<file path="src/rtl/trdb_pkg.sv">
// Shared types for the trace packet scheduler: packet formats, FSM states, buffered entry.
// Pure declarations; no latency or flow control of its own.
package trdb_pkg;

  localparam int RESYNC_CNT_W = 16;

  typedef enum logic [1:0] {FMT_0, FMT_1, FMT_2, FMT_3} trdb_format_e;
  typedef enum logic [1:0] {SF_0, SF_1, SF_2, SF_3} trdb_subformat_e;
  typedef enum logic [1:0] {ST_OFF, ST_START, ST_TRACE, ST_DRAIN} trdb_sched_state_e;

  typedef struct packed {
    trdb_format_e    fmt;
    trdb_subformat_e sub;
  } trdb_pkt_t;

endpackage

</file>
<file path="src/rtl/trdb_pkt_fifo.sv">
// Packet request FIFO, power-of-two depth, no bypass: a write is visible one cycle later.
// Push while full is accepted only together with a pop; head is held until popped.
module trdb_pkt_fifo #(
  parameter int DEPTH = 4,
  parameter int WIDTH = 4
) (
  input  logic             clk_i,
  input  logic             rst_ni,
  input  logic             push,
  input  logic             pop,
  input  logic [WIDTH-1:0] data_in,
  output logic [WIDTH-1:0] data_out,
  output logic             full,
  output logic             empty
);

  localparam int PTR_W = $clog2(DEPTH);

  logic [WIDTH-1:0] mem_q [DEPTH];
  logic [PTR_W-1:0] wr_ptr_q, rd_ptr_q;
  logic [PTR_W:0]   cnt_q;
  logic             wr_en, rd_en;

  assign empty    = (cnt_q == '0);
  assign full     = (cnt_q == (PTR_W+1)'(DEPTH));
  assign rd_en    = pop && !empty;
  assign wr_en    = push && (!full || rd_en);
  // Empty head reads as zero so idle enum outputs stay at their first value.
  assign data_out = empty ? '0 : mem_q[rd_ptr_q];

  always_ff @(posedge clk_i) begin
    if (!rst_ni) begin
      wr_ptr_q <= '0;
      rd_ptr_q <= '0;
      cnt_q    <= '0;
    end else begin
      if (wr_en) begin
        mem_q[wr_ptr_q] <= data_in;
        wr_ptr_q        <= wr_ptr_q + PTR_W'(1);
      end
      if (rd_en) rd_ptr_q <= rd_ptr_q + PTR_W'(1);
      case ({wr_en, rd_en})
        2'b10:   cnt_q <= cnt_q + (PTR_W+1)'(1);
        2'b01:   cnt_q <= cnt_q - (PTR_W+1)'(1);
        default: cnt_q <= cnt_q;
      endcase
    end
  end

endmodule

</file>
<file path="src/rtl/trdb_packet_scheduler.sv">
// Trace packet scheduler: OFF/START/TRACE/DRAIN FSM, resync counter, buffered packet requests.
// Head valid one cycle after push; full drops unless popped; TRDB_RESYNC_CYCLES_EN counts cycles, else pushes.
module trdb_packet_scheduler
  import trdb_pkg::*;
#(
  parameter logic [RESYNC_CNT_W-1:0] RESYNC_MAX = 16'd64,
  parameter int                      FIFO_DEPTH = 4
) (
  input  logic              clk_i,
  input  logic              rst_ni,
  input  logic              enable_i,
  input  logic              qualified_i,
  input  logic              valid_i,
  input  trdb_format_e      packet_format_i,
  input  trdb_subformat_e   packet_subformat_i,
  input  logic              pkt_ready_i,
  output logic              pkt_valid_o,
  output trdb_format_e      pkt_format_o,
  output trdb_subformat_e   pkt_subformat_o,
  output logic              first_qualified_o,
  output logic              max_resync_o,
  output logic              enc_enabled_o,
  output logic              enc_disabled_o,
  output logic              packets_lost_o,
  output trdb_sched_state_e state_o
);

  trdb_sched_state_e       state_q, state_d;
  logic [RESYNC_CNT_W-1:0] cnt_q;
  trdb_pkt_t               wr_pkt, head_pkt;
  logic fifo_full, fifo_empty, push, pop, push_acc, drop, sync_push, cnt_inc;

  assign wr_pkt.fmt = packet_format_i;
  assign wr_pkt.sub = packet_subformat_i;

  assign push      = valid_i && (state_q != ST_OFF);
  assign pop       = pkt_valid_o && pkt_ready_i;
  assign push_acc  = push && (!fifo_full || pop);
  assign drop      = push && fifo_full && !pop;
  assign sync_push = push_acc && (packet_format_i == FMT_3) && (packet_subformat_i == SF_0);

`ifdef TRDB_RESYNC_CYCLES_EN
  assign cnt_inc = (state_q == ST_TRACE);
`else
  assign cnt_inc = (state_q == ST_TRACE) && push_acc;
`endif

  trdb_pkt_fifo #(
    .DEPTH (FIFO_DEPTH),
    .WIDTH ($bits(trdb_pkt_t))
  ) u_fifo (
    .clk_i    (clk_i),
    .rst_ni   (rst_ni),
    .push     (push_acc),
    .pop      (pop),
    .data_in  (wr_pkt),
    .data_out (head_pkt),
    .full     (fifo_full),
    .empty    (fifo_empty)
  );

  assign pkt_valid_o     = !fifo_empty;
  assign pkt_format_o    = head_pkt.fmt;
  assign pkt_subformat_o = head_pkt.sub;
  assign max_resync_o    = (cnt_q == RESYNC_MAX);
  assign state_o         = state_q;

  // Disable wins over any qualification change.
  always_comb begin
    state_d = state_q;
    case (state_q)
      ST_OFF:   if (enable_i) state_d = ST_START;
      ST_START: if (!enable_i) state_d = ST_DRAIN; else if (qualified_i) state_d = ST_TRACE;
      ST_TRACE: if (!enable_i) state_d = ST_DRAIN; else if (!qualified_i) state_d = ST_START;
      ST_DRAIN: if (fifo_empty) state_d = ST_OFF;
      default:  state_d = ST_OFF;
    endcase
  end

  always_ff @(posedge clk_i) begin
    if (!rst_ni) begin
      state_q           <= ST_OFF;
      cnt_q             <= '0;
      packets_lost_o    <= 1'b0;
      enc_enabled_o     <= 1'b0;
      enc_disabled_o    <= 1'b0;
      first_qualified_o <= 1'b0;
    end else begin
      state_q           <= state_d;
      enc_enabled_o     <= (state_q == ST_OFF) && (state_d == ST_START);
      first_qualified_o <= (state_q == ST_START) && (state_d == ST_TRACE);
      enc_disabled_o    <= (state_q != ST_DRAIN) && (state_d == ST_DRAIN);
      // A sync packet restarts the resync interval, overriding any increment.
      if (sync_push || ((state_q != ST_TRACE) && (state_d == ST_TRACE))) cnt_q <= '0;
      else if (cnt_inc && (cnt_q < RESYNC_MAX)) cnt_q <= cnt_q + RESYNC_CNT_W'(1);
      if (drop) packets_lost_o <= 1'b1;
      else if (sync_push) packets_lost_o <= 1'b0;
    end
  end

endmodule

</file>
<file path="config.mk">
export PLATFORM = asap7
export DESIGN_NAME = trdb_packet_scheduler
export DESIGN_NICKNAME = d
export VERILOG_FILES = /design/src/rtl/trdb_pkg.sv /design/src/rtl/trdb_pkt_fifo.sv /design/src/rtl/trdb_packet_scheduler.sv
export SDC_FILE = /design/constraint.sdc
export NUM_CORES = 1
export LEC_CHECK = 0
export ABC_AREA = 1
export BUFFER_PORTS_ARGS = -buffer_cell BUFx2_ASAP7_75t_R
export CORE_ASPECT_RATIO = 0.6
export CORE_UTILIZATION = 57
export CORNER = WC
export DETAILED_ROUTE_END_ITERATION = 16
export HOLD_SLACK_MARGIN = 2.0
export PLACE_DENSITY_LB_ADDON = 0.12
export SLEW_MARGIN = 40
export SYNTH_ARGS = -nofsm -noshare
export SYNTH_HDL_FRONTEND = slang
export SYNTH_HIERARCHICAL = 1
export SYNTH_MINIMUM_KEEP_SIZE = 0
export SYNTH_SLANG_ARGS = --single-unit
</file>
<file path="constraint.sdc">
# times in ps, capacitances in fF
create_clock -name clk_i -period 1480 [get_ports clk_i]
set_clock_uncertainty 20 [all_clocks]
set_input_delay 0 -clock clk_i [delete_from_list [all_inputs] [get_ports clk_i]]
set_output_delay 0 -clock clk_i [all_outputs]
set_load 0.5 [all_outputs]
</file>
==> impl_metrics.env, run 1 <==
export IMPL_status="finished, final reports clean"
export IMPL_syn_nets=292
export IMPL_crit_type="reg2reg"
export IMPL_core_sq_um=59.7
export IMPL_yosys_warnings=33
export IMPL_leakage_nw=481
export IMPL_maxCapViolCount=0
export IMPL_drtPass1Iterations=2
export IMPL_gp_congestion=0.549
export IMPL_synth_xor_area_share=0.0418
export IMPL_cts_max_path_buffers=2
export IMPL_powerDensity_nw_per_um2=2030
export IMPL_finalHoldViolations=0
export IMPL_dieArea_sq_um=97.5
export IMPL_groute_usage_overall=0.0759
export IMPL_cpPeakStageDelay_ps=120
export IMPL_syn_avg_cell_area_sq_um=0.124
export IMPL_area_delta_synth_final_pct=14.0
export IMPL_synth_seq_cells=47
export IMPL_clkPwrFrac=0.172
export IMPL_max_freq_mhz=1870
export IMPL_netlist_instances=282
export IMPL_preCtsSetupSlack_ps=954
export IMPL_drive_gt1_frac=0.273
export IMPL_nFillCells=317
export IMPL_synth_comb_area_leader="simple AND/OR/NAND/NOR gates"
export IMPL_end_kind="flip-flop"
export IMPL_grt_pass1_vias=2090
export IMPL_path_clk_slew_ps=70
export IMPL_arrival_ps=599
export IMPL_ir_worst_vdd_mv=1.08
export IMPL_ios=22
export IMPL_die_h_microns=8.06
export IMPL_worstMarginPinSlew_ps=157
export IMPL_initial_core_util=0.585
export IMPL_holdWs_ps=3.94
export IMPL_mostFrequentLayoutCell="BUFx2"
export IMPL_fin_tns_setup_ps=0
export IMPL_grt_pass1_wl_microns=971
export IMPL_htreeDepth=2
export IMPL_p_switching_mw=0.0269
export IMPL_slew_headroom=0.510
export IMPL_switching_share=0.333
export IMPL_crit_top_cell="OAI21x1"
export IMPL_final_nets=342
export IMPL_die_w_microns=12.1
export IMPL_cts_buffers_inserted=5
export IMPL_routed_wl_microns=576
export IMPL_multiInputGateArea_sq_um=17.8
export IMPL_finalCriticalPeriod_ps=534
export IMPL_ctsHoldBuffers=30
export IMPL_num_rows=22
export IMPL_cts_tree="built"
export IMPL_synth_fa_ha_area_frac=0
export IMPL_initialDrtViolationCount=61
export IMPL_drc_errors=0
export IMPL_n_antenna_cell=0
export IMPL_power_frac_comb=0.326
export IMPL_p_seq_frac=0.502
export IMPL_place_inst=339
export IMPL_seq_area_sq_um=13.7
export IMPL_setup_violations=0
export IMPL_dp_hpwl_microns=426
export IMPL_port_buffers=21
export IMPL_viasPerCell=6.21
export IMPL_ys_seq_area_frac=0.393
export IMPL_hold_path_class="in2reg"
export IMPL_fin_crit_sh=0.361
export IMPL_fin_ws_ps=946
export IMPL_clock_latency_ps=81
export IMPL_crit_chain="NAND2x2, NOR2x2, OAI21x1, NAND2x2, INVx3, OAI21x1, OR3x1, NAND2x1, OAI21x1"
export IMPL_clkSinkCount=47
export IMPL_synth_compound_area_share=0.217
export IMPL_grt_overflow=0
export IMPL_synth_simple_gate_area_share=0.253
export IMPL_crit_fanout=9
export IMPL_grt_max_degree=17
export IMPL_wl_per_cell_microns=1.53
export IMPL_layoutNonFillerInstCount=377
export IMPL_clockRootBuffer="BUFx2"
export IMPL_required_ps=1544
export IMPL_post_cts_setup_buffer_count=0
export IMPL_layout_common_cells="BUFx2, INVx1, DFFHQNx1"
export IMPL_antenna_left=0
export IMPL_cp_slowest_cell="DFFHQNx1"
export IMPL_post_synth_num_cell_types=24
export IMPL_via_count=2341
export IMPL_p_int_mw=0.0534
export IMPL_cts_resized=0
export IMPL_critPathLaunchType="flip-flop"
export IMPL_netlist_area_sq_um=34.9
export IMPL_slew_violations=0
export IMPL_rsz0062_at_grt="no"
## path summary, 6_finish.rpt
| kind | startpoint | endpoint | slack, ps | cells after the start |
|---|---|---|---|---|
| worst max-delay path | u_fifo/cnt_q[1] | u_fifo/mem_q[1][3] | 946 | 9 |
| worst min-delay path | packet_format_i[0] | u_fifo/mem_q[1][2] | 4 | 6 |
| worst max register to register | u_fifo/cnt_q[1] | u_fifo/mem_q[1][3] | 946 | 9 |
| worst min register to register | cnt_q[13] | cnt_q[13] | 61 | 1 |
## cell families (layout without fill, tap and decap cells)
kind of cell,after synthesis,in the layout
AND/OR/NAND/NOR,93,93
AO/OA/AOI/OAI,70,70
buffers and inverters,63,114
flip-flops,47,47
XOR/XNOR,9,9
## cell type report
cell class | instances | share of cell area
clock inverter | 1 | 0.00257
inverter | 55 | 0.0638
clock buffer | 7 | 0.0139
tap | 44 | 0.0323
timing repair buffer | 51 | 0.0935
sequential | 47 | 0.345
multi-input combinational | 172 | 0.449
## critical path: cells and delay by family (launching register included)
family	cells	cell delay, ps
compound gates	3	105
buf+inv	1	23
flops	1	120
simple gates	5	266
## flip-flops by register name (all words and copies together), names as in the netlist, named ones only
| register | flops |
|---|---|
| packets_lost_o | 1 |
| u_fifo/mem_q | 16 |
| u_fifo/rd_ptr_q | 2 |
| u_fifo/wr_ptr_q | 2 |
| first_qualified_o | 1 |
| enc_disabled_o | 1 |
| state_o | 2 |
| u_fifo/cnt_q | 3 |
| cnt_q | 16 |
| enc_enabled_o | 1 |
## routing by layer
metal / part of all wire / wire [microns] / vias to the layer above / GRT usage
M7: 0 / 0 / - / 0
M6: 0 / 0 / 0 / 0
M5: 0.019 / 11 / 0 / 0.0142
M4: 0.11 / 62 / 12 / 0.0231
M3: 0.39 / 227 / 121 / 0.117
M2: 0.48 / 274 / 1236 / 0.219
M1: - / - / 972 / -
## power by group through the flow
stage	clock, mW	sequential (mW)	combinational (mW)
floorplan	0	0.0411	0.0218
global route	0.0148	0.0410	0.0277
finish	0.0139	0.0406	0.0263
CTS	0.0140	0.0405	0.0263
detailed placement	0	0.0418	0.0251
global placement	0	0.0418	0.0249
## Yosys cell counts
library cell / instances / area (sq um)
NOR3x1: 2 / 0.321
BUFx12f: 1 / 0.262
NAND2x1: 37 / 3.24
AOI21x1: 17 / 1.98
AND4x1: 5 / 0.510
NOR2x1: 27 / 2.36
AO21x1: 17 / 1.49
NAND3x1: 1 / 0.160
NAND2x2: 4 / 0.583
INVx6: 1 / 0.117
OAI21x1: 28 / 3.27
XOR2x1: 1 / 0.175
XOR2x2: 8 / 1.28
BUFx3: 1 / 0.0875
NOR2x2: 3 / 0.437
INVx3: 1 / 0.0729
OR3x1: 6 / 0.525
AND2x2: 5 / 0.437
AND3x1: 3 / 0.262
DFFHQNx1: 47 / 13.7
BUFx2: 6 / 0.437
INVx1: 51 / 2.23
OA21x2: 8 / 0.816
INVx2: 2 / 0.117
## through the flow
| stage | utilization | cell area (sq um) | total power, mW |
|---|---|---|---|
| after floorplan | - | 34.9 | 0.0630 |
| after global routing | 0.666 | 39.7 | 0.0835 |
| final | 0.666 | 39.7 | 0.0808 |
| after CTS | 0.666 | 39.7 | 0.0809 |
| after global placement | 0.619 | 36.9 | 0.0667 |
| after detailed placement | 0.619 | 36.9 | 0.0669 |
Note: power is estimated with default switching activity, not from simulation.
==> run 2: changes to the inputs <==
--- a/config.mk
+++ b/config.mk
@@ -8,7 +8,7 @@
 export ABC_AREA = 1
 export BUFFER_PORTS_ARGS = -buffer_cell BUFx2_ASAP7_75t_R
 export CORE_ASPECT_RATIO = 0.6
-export CORE_UTILIZATION = 57
+export CORE_UTILIZATION = 54
 export CORNER = WC
 export DETAILED_ROUTE_END_ITERATION = 16
 export HOLD_SLACK_MARGIN = 2.0
==> constraint.sdc (replaced) <==
# times in ps, capacitances in fF
create_clock -name clk_i -period 450 [get_ports clk_i]
set_clock_uncertainty 20 [all_clocks]
set_input_delay 0 -clock clk_i [delete_from_list [all_inputs] [get_ports clk_i]]
set_output_delay 0 -clock clk_i [all_outputs]
set_load 0.5 [all_outputs]
==> run 2 against run 1 <==
Effect of this change: fmax grew 19%; clock power grew to 4.4 times the previous value; first-iteration DRC count is 4.9% higher; critical path depth rose by 2; sequential power grew to 3.2 times the previous value; sequential cell count did not move; count of clock-buffer cells in the layout did not move; core utilization increased by 2.1 points; non-clock buffer count grew 21; cell area is 5.9% higher; wire length up 3.8%.
==> impl_metrics.env, run 2 (synthesis results as in run 1) <==
export IMPL_fin_crit_sh=1.00
export IMPL_regToRegSetupSlack_ps=0.1
export IMPL_grt_pass1_wl_mm=1.01
export IMPL_worstReg2RegEnd="u_fifo/cnt_q[2]"
export IMPL_holdWs_ps=10.1
export IMPL_cts_max_path_buffers=2
export IMPL_grt_max_degree=16
export IMPL_setup_violations=0
export IMPL_status="finished, final reports clean"
export IMPL_crit_type="reg2reg"
export IMPL_mostFrequentLayoutCell="BUFx2"
export IMPL_dr_wl_m3_microns=243
export IMPL_end_kind="flip-flop"
export IMPL_gp_congestion=0.530
export IMPL_area_delta_synth_final_pct=20.7
export IMPL_ios=22
export IMPL_grt_pass1_vias=2236
export IMPL_reg_top3="cnt_q (16), u_fifo/mem_q (16), u_fifo/cnt_q (3)"
export IMPL_reg2regPathDepth=11
export IMPL_htreeDepth=2
export IMPL_rsz0062_at_grt="yes"
export IMPL_port_buffers=21
export IMPL_clkSinkCount=47
export IMPL_finalCriticalPeriod_ps=450
export IMPL_num_rows=22
export IMPL_viasPerCell=5.98
export IMPL_dieArea_sq_um=102
export IMPL_r2r_start="u_fifo/cnt_q[0]"
export IMPL_cp_slowest_cell="DFFHQNx1"
export IMPL_path_clk_slew_ps=68
export IMPL_endpoint="u_fifo/cnt_q[2]"
export IMPL_drtPass1Iterations=3
export IMPL_m4WireLength_microns=55
export IMPL_dp_hpwl_microns=430
export IMPL_wl_m2_microns=284
export IMPL_grt_overflow=0
export IMPL_hold_path_class="in2reg"
export IMPL_cts_buffers_inserted=5
export IMPL_core_sq_um=61.3
export IMPL_critPathLaunchType="flip-flop"
export IMPL_clock_latency_ps=86
export IMPL_startpoint="u_fifo/cnt_q[0]"
export IMPL_via_count=2386
export IMPL_drive_gt1_frac=0.335
export IMPL_arrival_ps=502
export IMPL_maxCapViolCount=0
export IMPL_drc_errors=0
export IMPL_top_layer_used="M5"
export IMPL_routed_wl_microns=598
export IMPL_cpPeakStageDelay_ps=105
export IMPL_required_ps=502
export IMPL_layout_common_cells="BUFx2, INVx1, DFFHQNx1"
export IMPL_clockRootBuffer="BUFx2"
export IMPL_cts_tree="built"
export IMPL_die_h_microns=8.22
export IMPL_wl_per_cell_microns=1.50
export IMPL_groute_usage_overall=0.0778
export IMPL_slew_headroom=0.605
export IMPL_powerDensity_nw_per_um2=6890
export IMPL_max_freq_mhz=2220
export IMPL_antenna_left=0
export IMPL_worstMarginPinSlew_ps=126
export IMPL_fin_tns_setup_ps=0
export IMPL_ir_worst_vdd_mv=5.05
export IMPL_power_total_mw=0.290
export IMPL_die_w_microns=12.4
export IMPL_final_nets=364
export IMPL_initialDrtViolationCount=64
export IMPL_crit_fanout=6
export IMPL_initial_core_util=0.569
export IMPL_leakage_nw=528
export IMPL_finalHoldViolations=0
export IMPL_crit_chain="NAND2x2, NOR2x2, OAI21x1, NAND2x2, INVx3, OAI21x1, BUFx2, NOR2x1, AOI21x1, AND2x2, NOR2x1"
export IMPL_n_antenna_cell=0
export IMPL_slew_violations=0
[run 2: changes by cell type in the layout (fill, tap and decap cells not counted), moves of 2 or more]
cell,delta
OR3x2,+4
BUFx3,+2
OR3x1,-3
BUFx2,+16
BUFx6f,+3
INVx1,-2
[run 2: routing by layer]
layer / vias up / track usage
M1: 1018 / -
M2: 1228 / 0.207
M3: 121 / 0.127
M4: 19 / 0.0309
M5: 0 / 0.0192
M6: 0 / 0
M7: - / 0
[run 2: cell type report]
| class | instances | area (sq um) |
|---|---|---|
| fill | 340 | 19.2 |
| multi-input combinational | 173 | 18.1 |
| sequential | 47 | 13.7 |
| timing repair buffer | 72 | 5.50 |
| inverter | 55 | 2.58 |
| tap | 44 | 1.28 |
| clock buffer | 7 | 0.875 |
| clock inverter | 1 | 0.117 |
[run 2: worst max-delay path: cells and delay by family (launching register included)]
family	cells	cell delay [ps]
AO/OA/AOI/OAI	3	83
buffers and inverters	2	63
flip-flops	1	105
AND/OR/NAND/NOR	6	162
[run 2: through the flow]
step                      utilization  std cells  instance area, sq um  setup slack, ps
after detailed placement        0.612        347                  37.5            -6.14
after global routing            0.687        399                  42.1            -16.8
after CTS                       0.684        397                  41.9           -0.148
final                           0.687        399                  42.1           0.0981
after floorplan                     -        282                  35.2            -32.7
after global placement          0.612        347                  37.5             1.64
[run 2: what timing repair did]
item,in CTS,in global routing
pin swaps,8,5
resized for setup,5,1
gates cloned,0,1
endpoints found under the hold margin,31,0
setup buffers,11,1
hold buffers,31,0
endpoints found under the setup margin,21,20
[run 2: report_power, final]
group | internal, mW | leakage (nW) | total [mW] | switching (mW)
combinational | 0.0463 | 387 | 0.0983 | 0.0516
clock | 0.0295 | 17.7 | 0.0615 | 0.0319
sequential | 0.122 | 123 | 0.131 | 0.00876
total | 0.197 | 528 | 0.290 | 0.0923
[run 2: worst min-delay path by stage]
stage | startpoint | to | slack, ps | depth (start not counted)
after floorplan | rst_ni | state_o[1] | -15 | 1
after global routing | qualified_i | enc_disabled_o | 4 | 5
final | qualified_i | enc_disabled_o | 10 | 5
after global placement | enable_i | enc_enabled_o | 34 | 3
after CTS | qualified_i | enc_disabled_o | 6 | 5
after detailed placement | enable_i | enc_enabled_o | 33 | 3
==> run 3: changes to the inputs <==
--- a/config.mk
+++ b/config.mk
@@ -12,7 +12,7 @@
 export CORNER = WC
 export DETAILED_ROUTE_END_ITERATION = 16
 export HOLD_SLACK_MARGIN = 2.0
-export PLACE_DENSITY_LB_ADDON = 0.12
+export PLACE_DENSITY = 0.78
 export SLEW_MARGIN = 40
 export SYNTH_ARGS = -nofsm -noshare
 export SYNTH_HDL_FRONTEND = slang
==> run 3 against run 2 <==
Effect of this change: the run now ends with negative setup slack unresolved; worst setup slack worse by 1.5 ps; clock power up 7.8%; cell count up 0.75%; die area unchanged; first-iteration DRC count down 39%; sequential cell count unchanged; cell area up 1.1%; combinational power up 0.7%; critical path depth down 1; highest routed layer unchanged.
==> impl_metrics.env, run 3 (synthesis results as in run 1) <==
export IMPL_status="finished, violations left"
export IMPL_top_layer_used="M5"
export IMPL_viasPerCell=6.10
export IMPL_dp_hpwl_microns=436
export IMPL_gp_congestion=0.593
export IMPL_critPathLaunchType="flip-flop"
export IMPL_routed_wl_microns=617
export IMPL_maxCapViolCount=0
export IMPL_grt_overflow=0
export IMPL_grt_pass1_wl_microns=990
export IMPL_seq_area_sq_um=13.7
export IMPL_drtPass1Iterations=2
export IMPL_arrival_ps=496
export IMPL_ir_worst_vdd_mv=5.28
export IMPL_dr_wl_m3_microns=248
export IMPL_fin_ws_ps=-1.44
export IMPL_htreeDepth=2
export IMPL_mostFrequentLayoutCell="BUFx2"
export IMPL_rsz0062_at_grt="yes"
export IMPL_final_nets=367
export IMPL_die_h_microns=8.22
export IMPL_drc_errors=0
export IMPL_place_inst=347
export IMPL_core_sq_um=61.3
export IMPL_fin_tns_setup_ps=-1.44
export IMPL_holdWs_ps=11.4
export IMPL_wl_per_cell_microns=1.53
export IMPL_drive_gt1_frac=0.344
export IMPL_clkSinkCount=47
export IMPL_setup_violations=1
export IMPL_max_freq_mhz=2220
export IMPL_clock_latency_ps=87
export IMPL_port_buffers=21
export IMPL_reg_top3="cnt_q (16), u_fifo/mem_q (16), u_fifo/cnt_q (3)"
export IMPL_cpPeakStageDelay_ps=105
export IMPL_finalHoldViolations=0
export IMPL_required_ps=495
export IMPL_grt_max_degree=17
export IMPL_n_antenna_cell=0
export IMPL_cts_buffers_inserted=5
export IMPL_path_clk_slew_ps=68
export IMPL_crit_type="reg2reg"
export IMPL_area_delta_synth_final_pct=22.1
export IMPL_cp_slowest_cell="DFFHQNx1"
export IMPL_worstMarginPinSlew_ps=125
export IMPL_crit_chain="NAND2x2, NOR2x2, OAI21x1, NAND2x2, INVx3, INVx3, AOI21x1, XOR2x1, XOR2x2, NOR2x2"
export IMPL_power_total_mw=0.297
export IMPL_cts_max_path_buffers=2
export IMPL_num_rows=22
export IMPL_wl_m2_microns=266
export IMPL_cts_tree="built"
export IMPL_slew_headroom=0.609
export IMPL_layoutNonFillerInstCount=402
export IMPL_crit_fanout=3
export IMPL_end_kind="flip-flop"
export IMPL_clockRootBuffer="BUFx2"
export IMPL_powerDensity_nw_per_um2=6970
export IMPL_nFillCells=296
export IMPL_die_w_microns=12.4
export IMPL_hold_path_class="in2reg"
export IMPL_ios=22
export IMPL_grt_pass1_vias=2193
export IMPL_initialDrtViolationCount=39
export IMPL_layout_common_cells="BUFx2, INVx1, DFFHQNx1"
export IMPL_dieArea_sq_um=102
export IMPL_m4WireLength_microns=84
export IMPL_leakage_nw=541
export IMPL_finalCriticalPeriod_ps=451
export IMPL_fin_crit_sh=1.00
export IMPL_multiInputGateArea_sq_um=18.1
export IMPL_slew_violations=0
export IMPL_antenna_left=0
export IMPL_via_count=2452
export IMPL_groute_usage_overall=0.0774
export IMPL_initial_core_util=0.569
export IMPL_violations="negative setup slack"
-- run 3: changes by cell type in the layout (fill, tap and decap cells not counted) --
cell     previous run  this run
INVx2               3         2
BUFx3               2         3
NOR2x1             26        25
NAND2x2             4         5
INVx6               2         1
INVx1              49        50
BUFx2              73        75
BUFx6f              3         4
OR3x2               4         3
BUFx10              0         1
NOR2x2              4         5
NAND2x1            37        36
-- run 3: power breakdown --
part           switching (mW)  leakage, nW  internal, mW
registers             0.00995          123         0.122
logic                  0.0525          398        0.0461
clock network          0.0309         19.8        0.0353
-- run 3: metal layers --
metal / track usage / up-vias
M5: 0.0234 / 0
M7: 0 / -
M2: 0.207 / 1252
M1: - / 1023
M4: 0.0293 / 23
M3: 0.124 / 154
M6: 0 / 0
-- run 3: cell type report --
| type | count | area share |
|---|---|---|
| Clock buffer | 8 | 0.0253 |
| Timing Repair Buffer | 76 | 0.138 |
| Tap cell | 44 | 0.0301 |
| Inverter | 55 | 0.0603 |
| Sequential cell | 47 | 0.322 |
| Multi-Input combinational cell | 172 | 0.424 |
-- run 3: stage by stage --
step | util | cell area (sq um) | setup slack, ps
CTS | 0.677 | 41.5 | -0.538
detailed placement | 0.614 | 37.6 | -5.44
finish | 0.695 | 42.6 | -1.44
floorplan | - | 35.2 | -32.7
global route | 0.695 | 42.6 | -14.6
global placement | 0.614 | 37.6 | 6.86
-- run 3: critical path: cells and delay by family (launching register included) --
| family | cells | cell delay (ps) |
|---|---|---|
| XOR/XNOR | 2 | 104 |
| AO/OA/AOI/OAI | 2 | 63 |
| flip-flops | 1 | 105 |
| buffers and inverters | 2 | 34 |
| AND/OR/NAND/NOR | 4 | 105 |
-- run 3: path summary, 6_finish.rpt --
| path | startpoint | end | slack [ps] | depth (start not counted) |
|---|---|---|---|---|
| worst max-delay path | u_fifo/cnt_q[1] | u_fifo/cnt_q[0] | -1 | 10 |
| worst min-delay path | packet_subformat_i[0] | u_fifo/mem_q[2][0] | 11 | 6 |
| worst max register to register | u_fifo/cnt_q[1] | u_fifo/cnt_q[0] | -1 | 10 |
| worst min register to register | cnt_q[9] | cnt_q[9] | 60 | 1 |
-- run 3: timing repair --
item	4_1_cts	5_1_grt
gates resized for setup	4	5
hold buffers	35	0
gates cloned	0	1
endpoints found under the setup margin	20	38
pin swaps	7	8
setup buffers	3	8
hold endpoints to repair	31	0
